### src/rtl/calc_shift_pkg.sv
// Shared encodings, FSM states and pipeline tag for the calc shift unit.
package calc_shift_pkg;

  localparam int unsigned CMD_W  = 4;
  localparam int unsigned RESP_W = 2;
  localparam int unsigned PORT_W = 3;

  typedef enum logic [CMD_W-1:0] {
    CMD_NONE = 4'b0000,
    CMD_SLL  = 4'b0101,
    CMD_SRL  = 4'b0110,
    CMD_SRA  = 4'b0111,
    CMD_ROL  = 4'b1000,
    CMD_ROR  = 4'b1001
  } cmd_e;

  typedef enum logic [RESP_W-1:0] {
    RESP_NONE    = 2'b00,
    RESP_OK      = 2'b01,
    RESP_INVALID = 2'b10
  } resp_e;

  typedef enum logic [1:0] {
    ST_IDLE,
    ST_OP2,
    ST_PEND
  } state_e;

  // Travels alongside the operand through both shifter stages
  typedef struct packed {
    logic              valid;
    logic [CMD_W-1:0]  cmd;
    logic [PORT_W-1:0] port;
  } pipe_tag_t;

  function automatic logic cmd_is_valid(input logic [CMD_W-1:0] cmd);
    logic ok;
    ok = 1'b0;
    case (cmd)
      CMD_SLL, CMD_SRL, CMD_SRA, CMD_ROL, CMD_ROR: ok = 1'b1;
      default: ok = 1'b0;
    endcase
    return ok;
  endfunction

endpackage

### src/rtl/calc_shift_pipe.sv
// Shared two-stage shifter: stage 1 applies the low amount bits, stage 2 the
// high bits and registers the result onto the originating port's outputs.
module calc_shift_pipe
  import calc_shift_pkg::*;
#(
  parameter int unsigned DATA_W    = 32,
  parameter int unsigned NUM_PORTS = 4,
  localparam int unsigned SH_W     = $clog2(DATA_W)
) (
  input  logic                                  clk,
  input  logic                                  reset,
  input  pipe_tag_t                             in_tag,
  input  logic [DATA_W-1:0]                     in_data,
  input  logic [SH_W-1:0]                       in_amt,
  output logic [NUM_PORTS-1:0][RESP_W-1:0]      out_resp,
  output logic [NUM_PORTS-1:0][0:DATA_W-1]      out_data
);

  localparam int unsigned LO_W = SH_W / 2;
  localparam int unsigned HI_W = SH_W - LO_W;

  pipe_tag_t         s1_tag;
  logic [DATA_W-1:0] s1_data;
  logic [HI_W-1:0]   s1_amt_hi;
  logic [DATA_W-1:0] s2_result;

  // Invalid commands shift to zero, so their data is already cleared
  function automatic logic [DATA_W-1:0] shift_by(input logic [CMD_W-1:0] cmd,
                                                 input logic [DATA_W-1:0] d,
                                                 input logic [SH_W-1:0]   amt);
    logic [2*DATA_W-1:0] dd;
    logic [DATA_W-1:0]   r;
    dd = {d, d};
    r  = '0;
    case (cmd)
      CMD_SLL: r = d << amt;
      CMD_SRL: r = d >> amt;
      CMD_SRA: r = DATA_W'($signed(d) >>> amt);
      CMD_ROL: begin
        dd = dd << amt;
        r  = dd[2*DATA_W-1 -: DATA_W];
      end
      CMD_ROR: begin
        dd = dd >> amt;
        r  = dd[DATA_W-1:0];
      end
      default: r = '0;
    endcase
    return r;
  endfunction

  always_ff @(posedge clk) begin
    if (in_tag.valid) begin
      s1_data   <= shift_by(in_tag.cmd, in_data, SH_W'(in_amt[LO_W-1:0]));
      s1_amt_hi <= in_amt[SH_W-1:LO_W];
    end
  end

  always_comb begin
    s2_result = shift_by(s1_tag.cmd, s1_data, {s1_amt_hi, {LO_W{1'b0}}});
  end

  always_ff @(posedge clk) begin
    if (reset) begin
      s1_tag   <= '0;
      out_resp <= '0;
      out_data <= '0;
    end else begin
      s1_tag <= in_tag;
      for (int unsigned p = 0; p < NUM_PORTS; p++) begin
        out_resp[p] <= RESP_NONE;
        out_data[p] <= '0;
        if (s1_tag.valid && s1_tag.port == PORT_W'(p)) begin
          if (cmd_is_valid(s1_tag.cmd)) begin
            out_resp[p] <= RESP_OK;
            out_data[p] <= s2_result;
          end else begin
            out_resp[p] <= RESP_INVALID;
          end
        end
      end
    end
  end

endmodule

### src/rtl/calc_shift_unit.sv
// Multi-port shift/rotate unit: per-port two-beat request FSMs, round-robin
// arbitration into one shared pipelined shifter.
module calc_shift_unit
  import calc_shift_pkg::*;
#(
  parameter int unsigned DATA_W    = 32,
  parameter int unsigned NUM_PORTS = 4,
  localparam int unsigned SH_W     = $clog2(DATA_W)
) (
  input  logic                             c_clk,
  input  logic                             reset,
  input  logic [NUM_PORTS-1:0][CMD_W-1:0]  req_cmd_in,
  input  logic [NUM_PORTS-1:0][0:DATA_W-1] req_data_in,
  output logic [NUM_PORTS-1:0][RESP_W-1:0] out_resp,
  output logic [NUM_PORTS-1:0][0:DATA_W-1] out_data
);

  state_e            state   [NUM_PORTS];
  state_e            state_n [NUM_PORTS];
  logic [CMD_W-1:0]  cmd_q   [NUM_PORTS];
  logic [DATA_W-1:0] op1_q   [NUM_PORTS];
  logic [SH_W-1:0]   amt_q   [NUM_PORTS];
  logic [DATA_W-1:0] data_in [NUM_PORTS];

  logic [NUM_PORTS-1:0] pend;
  logic [NUM_PORTS-1:0] pend_rot;
  logic [NUM_PORTS-1:0] grant_vec;
  logic [PORT_W-1:0]    rr_ptr;
  logic [PORT_W-1:0]    grant_idx;
  logic                 grant_valid;
  int unsigned          sum;

  pipe_tag_t         issue_tag;
  logic [DATA_W-1:0] issue_data;
  logic [SH_W-1:0]   issue_amt;

  always_comb begin
    for (int unsigned p = 0; p < NUM_PORTS; p++) begin
      data_in[p] = req_data_in[p];
      pend[p]    = (state[p] == ST_PEND);
    end
  end

  // Rotate the pending mask so the search starts at the pointer
  always_comb begin
    grant_valid = 1'b0;
    grant_idx   = '0;
    sum         = 0;
    pend_rot    = NUM_PORTS'({pend, pend} >> rr_ptr);
    for (int unsigned i = 0; i < NUM_PORTS; i++) begin
      if (!grant_valid && pend_rot[i]) begin
        grant_valid = 1'b1;
        sum         = 32'(rr_ptr) + i;
        if (sum >= NUM_PORTS) sum = sum - NUM_PORTS;
        grant_idx   = PORT_W'(sum);
      end
    end
    for (int unsigned p = 0; p < NUM_PORTS; p++) begin
      grant_vec[p] = grant_valid && (grant_idx == PORT_W'(p));
    end
  end

  always_ff @(posedge c_clk) begin
    if (reset) begin
      rr_ptr <= '0;
    end else if (grant_valid) begin
      rr_ptr <= (grant_idx == PORT_W'(NUM_PORTS - 1)) ? '0 : grant_idx + 1'b1;
    end
  end

  always_ff @(posedge c_clk) begin
    for (int unsigned p = 0; p < NUM_PORTS; p++) begin
      state[p] <= reset ? ST_IDLE : state_n[p];
    end
  end

  always_comb begin
    for (int unsigned p = 0; p < NUM_PORTS; p++) begin
      state_n[p] = state[p];
      case (state[p])
        ST_IDLE: if (req_cmd_in[p] != '0) state_n[p] = ST_OP2;
        ST_OP2:  state_n[p] = ST_PEND;
        ST_PEND: if (grant_vec[p]) state_n[p] = ST_IDLE;
        default: state_n[p] = ST_IDLE;
      endcase
    end
  end

  // Only the amount bits of operand 2 are ever needed
  always_ff @(posedge c_clk) begin
    for (int unsigned p = 0; p < NUM_PORTS; p++) begin
      if (state[p] == ST_IDLE && req_cmd_in[p] != '0) begin
        cmd_q[p] <= req_cmd_in[p];
        op1_q[p] <= data_in[p];
      end
      if (state[p] == ST_OP2) begin
        amt_q[p] <= data_in[p][SH_W-1:0];
      end
    end
  end

  always_comb begin
    issue_tag       = '0;
    issue_data      = '0;
    issue_amt       = '0;
    issue_tag.valid = grant_valid;
    issue_tag.port  = grant_idx;
    for (int unsigned p = 0; p < NUM_PORTS; p++) begin
      if (grant_vec[p]) begin
        issue_tag.cmd = cmd_q[p];
        issue_data    = op1_q[p];
        issue_amt     = amt_q[p];
      end
    end
  end

  calc_shift_pipe #(
    .DATA_W   (DATA_W),
    .NUM_PORTS(NUM_PORTS)
  ) u_pipe (
    .clk     (c_clk),
    .reset   (reset),
    .in_tag  (issue_tag),
    .in_data (issue_data),
    .in_amt  (issue_amt),
    .out_resp(out_resp),
    .out_data(out_data)
  );

endmodule

### config.mk
export PLATFORM = asap7
export DESIGN_NAME = calc_shift_unit
export DESIGN_NICKNAME = d
export VERILOG_FILES = /design/src/rtl/calc_shift_pkg.sv /design/src/rtl/calc_shift_pipe.sv /design/src/rtl/calc_shift_unit.sv
export SDC_FILE = /design/constraint.sdc
export NUM_CORES = 1
export LEC_CHECK = 0
export BUFFER_PORTS_ARGS = -buffer_cell BUFx4_ASAP7_75t_R
export CORE_ASPECT_RATIO = 0.75
export CORE_UTILIZATION = 59
export CORNER = BC
export DETAILED_ROUTE_END_ITERATION = 12
export GPL_ROUTABILITY_DRIVEN = 0
export PLACE_DENSITY = 0.88
export SYNTH_ARGS = -nofsm -noshare
export SYNTH_HDL_FRONTEND = slang
export SYNTH_SLANG_ARGS = --single-unit
export TNS_END_PERCENT = 5
### constraint.sdc
# times in ps, capacitances in fF
create_clock -name c_clk -period 400 [get_ports c_clk]
set_clock_uncertainty 20 [all_clocks]
set_input_delay 20 -clock c_clk [delete_from_list [all_inputs] [get_ports c_clk]]
set_output_delay 20 -clock c_clk [all_outputs]
set_load 2 [all_outputs]
==> impl_metrics.env <==
export IMPL_die_height_um=20.3
export IMPL_cts_made_buffers=18
export IMPL_rsz0062_at_grt="false"
export IMPL_synth_area_um2=263
export IMPL_instances_no_fill=3169
export IMPL_r2r_start="state[2][0]"
export IMPL_synth_top_area_share_pct=39.1
export IMPL_cts_tree="built"
export IMPL_rr_worst_depth=9
export IMPL_status="finished clean"
export IMPL_grt_pass1_vias=22497
export IMPL_end_kind="flip-flop"
export IMPL_power_leakage_nw=222
export IMPL_port_buffers=281
export IMPL_post_route_drc_count=0
export IMPL_critPathLaunch="state[2][0]"
export IMPL_fin_nets=3169
export IMPL_gr_max_usage_layer="M3"
export IMPL_drt_m2_wl_um=2330
export IMPL_drt_iter0_markers=1031
export IMPL_ys_seq_area_share_pct=39.1
export IMPL_finalSetupViolCount=0
export IMPL_worstReg2RegEnd="u_pipe.s1_data[13]"
export IMPL_root_buffer="BUFx8"
export IMPL_synth_main_ff_cell="DFFHQNx1"
export IMPL_worst_pin_slew_ps=254
export IMPL_multi_input_comb_area_um2=139
export IMPL_finalHoldViolations=0
export IMPL_m4_usage_pct=7.13
export IMPL_ctsHtreeMaxLevel=1
export IMPL_grt_max_degree=104
export IMPL_maxSlewHeadroom_pct=20.8
export IMPL_irDropWorstVdd_mv=9.87
export IMPL_dr_pass1_iters=7
export IMPL_period_needed_ps=395
export IMPL_antenna_cells=0
export IMPL_synth_cell_types=49
export IMPL_crit_required_ps=437
export IMPL_synthTopCellsByArea="DFFHQNx1 39%, AO21x1 10%, NOR2x1 9.7%, OA211x2 4.2%, AND2x2 3.9%"
export IMPL_final_common_cell="BUFx2"
export IMPL_regArea_um2=103
export IMPL_routed_wl_m4_um=1700
export IMPL_setup_tns_ps=0
export IMPL_grt_pass1_wl_um=12500
export IMPL_worstSetupPathType="flip-flop to flip-flop"
export IMPL_drt_wl_total_um=9960
export IMPL_grt_util_all_layers_pct=18.5
export IMPL_critPathArrivalTime_ps=432
export IMPL_dp_hpwl_um=5150
export IMPL_drive_gt1_share_pct=49.8
export IMPL_fmax_ghz=2.53
export IMPL_clk_pin_slew_ps=15
export IMPL_synth_nets=2241
export IMPL_cp_endpoint="u_pipe.s1_data[13]"
export IMPL_rrSetupSlack_ps=5
export IMPL_die_w_um=26.4
export IMPL_coreArea_um2=440
export IMPL_yosys_warnings=1
export IMPL_ant_nets=0
export IMPL_dr_wl_m3_um=4690
export IMPL_cts_buffer_depth=3
export IMPL_hold_class="primary input to flip-flop"
export IMPL_placed_cells=2398
export IMPL_async_flop_share_pct=0
export IMPL_start_util_pct=59.7
export IMPL_viasPerCell=8.64
export IMPL_synthToLayoutAreaGrowth_pct=33.4
export IMPL_slew_viol_final=0
export IMPL_use_m2_pct=35.9
export IMPL_layout_common_cells="741 x BUFx2, 350 x DFFHQNx1, 300 x AO21x1, 292 x NOR2x1, 281 x BUFx4"
export IMPL_finalCritPeriodShare_pct=98.7
export IMPL_synth_ff_latch_count=352
export IMPL_crit_path_max_fanout=29
export IMPL_postSynthAreaPerCell_um2=0.125
export IMPL_wl_per_cell_um=3.14
export IMPL_powerDensity_mw_per_mm2=17300
export IMPL_rows=67
export IMPL_clock_sinks=352
export IMPL_grt_ovfl_total=0
export IMPL_cts_setup_buffers=0
export IMPL_drv_cap=0
export IMPL_fillers=1556
export IMPL_ios=282
export IMPL_clock_latency_ps=71
export IMPL_synth_cells=2095
export IMPL_routed_via_count=27386
export IMPL_yosysTopAreaCell="DFFHQNx1"
export IMPL_globalRoutem3Util_pct=38.8
export IMPL_start_kind="flip-flop"
export IMPL_dieArea_um2=534
==> worst max-delay path, stage by stage (launching register included) <==
cell and delay (ps):
DFFHQNx1 59, INVx2 13, OR3x1 28, OR4x1 50
NAND2x2 24, AO221x2 31, AND4x1 46, OA21x2 52
AO32x1 30, AO221x2 17
==> cell families after synthesis <==
family,after synthesis,synth area share [%]
AO/OA/AOI/OAI,695,29.3
buffers and inverters,363,8.04
AND/OR/NAND/NOR,685,23.5
flip-flops,352,39.1
==> how the worst min path moves through the flow <==
stage / startpoint / end / cells past startpoint
after floorplan: req_data_in[28] / op1_q[0][28] / 1
after global placement: req_data_in[16] / op1_q[0][16] / 2
after detailed placement: req_data_in[13] / op1_q[0][13] / 2
after CTS: req_data_in[26] / op1_q[0][26] / 2
after global routing: req_data_in[72] / op1_q[2][8] / 6
final: req_data_in[64] / op1_q[2][0] / 6
==> power breakdown <==
part           switching [mW]  internal (mW)
Clock                   0.517          0.549
Sequential              0.299           1.73
Combinational            1.60           1.35
Total                    2.42           3.63
==> per-stage QoR <==
| step | area (um^2) | power [mW] | utilization [%] | hold WS (ps) | setup slack [ps] |
|---|---|---|---|---|---|
| after floorplan | 263 | 4.17 | - | 3.58 | 68.5 |
| after global placement | 287 | 4.46 | 65.4 | 21.0 | 33.1 |
| after detailed placement | 287 | 4.48 | 65.4 | 21.1 | 26.0 |
| after CTS | 332 | 5.70 | 75.5 | -48.3 | 26.3 |
| after global routing | 350 | 6.07 | 79.6 | 0.216 | 1.77 |
| final | 350 | 6.05 | 79.6 | 3.09 | 5.40 |
==> timing repair <==
action	in CTS	in global routing
hold buffers	489	250
hold endpoints to repair	180	128
gates resized for setup	0	0
==> per-layer routing <==
layer  vias up  share of wire, %
M1        9080                 -
M3        3884                47
M7           -              0.65
M5          62                11
M6          22              0.42
M2       13143                23
M4        1195                17
==> layout make-up <==
class,count,area share (%)
Tap cell,134,1.12
Sequential cell,352,29.3
Multi-Input combinational cell,1380,39.7
Clock inverter,5,0.354
Inverter,212,2.68
Clock buffer,27,2.17
Timing Repair Buffer,1059,24.7
==> state kept, by name, summed over array words and instances (netlist names) <==
name	count
state	8
rr_ptr	2
u_pipe.out_resp	8
u_pipe.out_data	128
op1_q	128
amt_q	20
cmd_q	16
u_pipe.s1_tag	7
u_pipe.s1_amt_hi	3
u_pipe.s1_data	32
==> synthesized netlist by cell type, types with 7 or more instances <==
cell type and number:
DFFHQNx1 352, NAND2x1 87, NOR2x1 292, OAI22x1 10, AO21x1 300, AND2x2 116, AND4x1 12, OR2x2 21
AO22x1 12, AO222x2 11, OA222x2 22, OAI21x1 26, OR3x1 65, AOI21x1 26, AO221x1 22, INVx1 208
AOI211x1 7, OA33x2 7, AND3x1 50, OA211x2 94, AO211x2 7, AO32x1 30, OA22x2 19, OA21x2 88
BUFx2 136, OR4x1 14
Power figures use the tool's default switching activity.
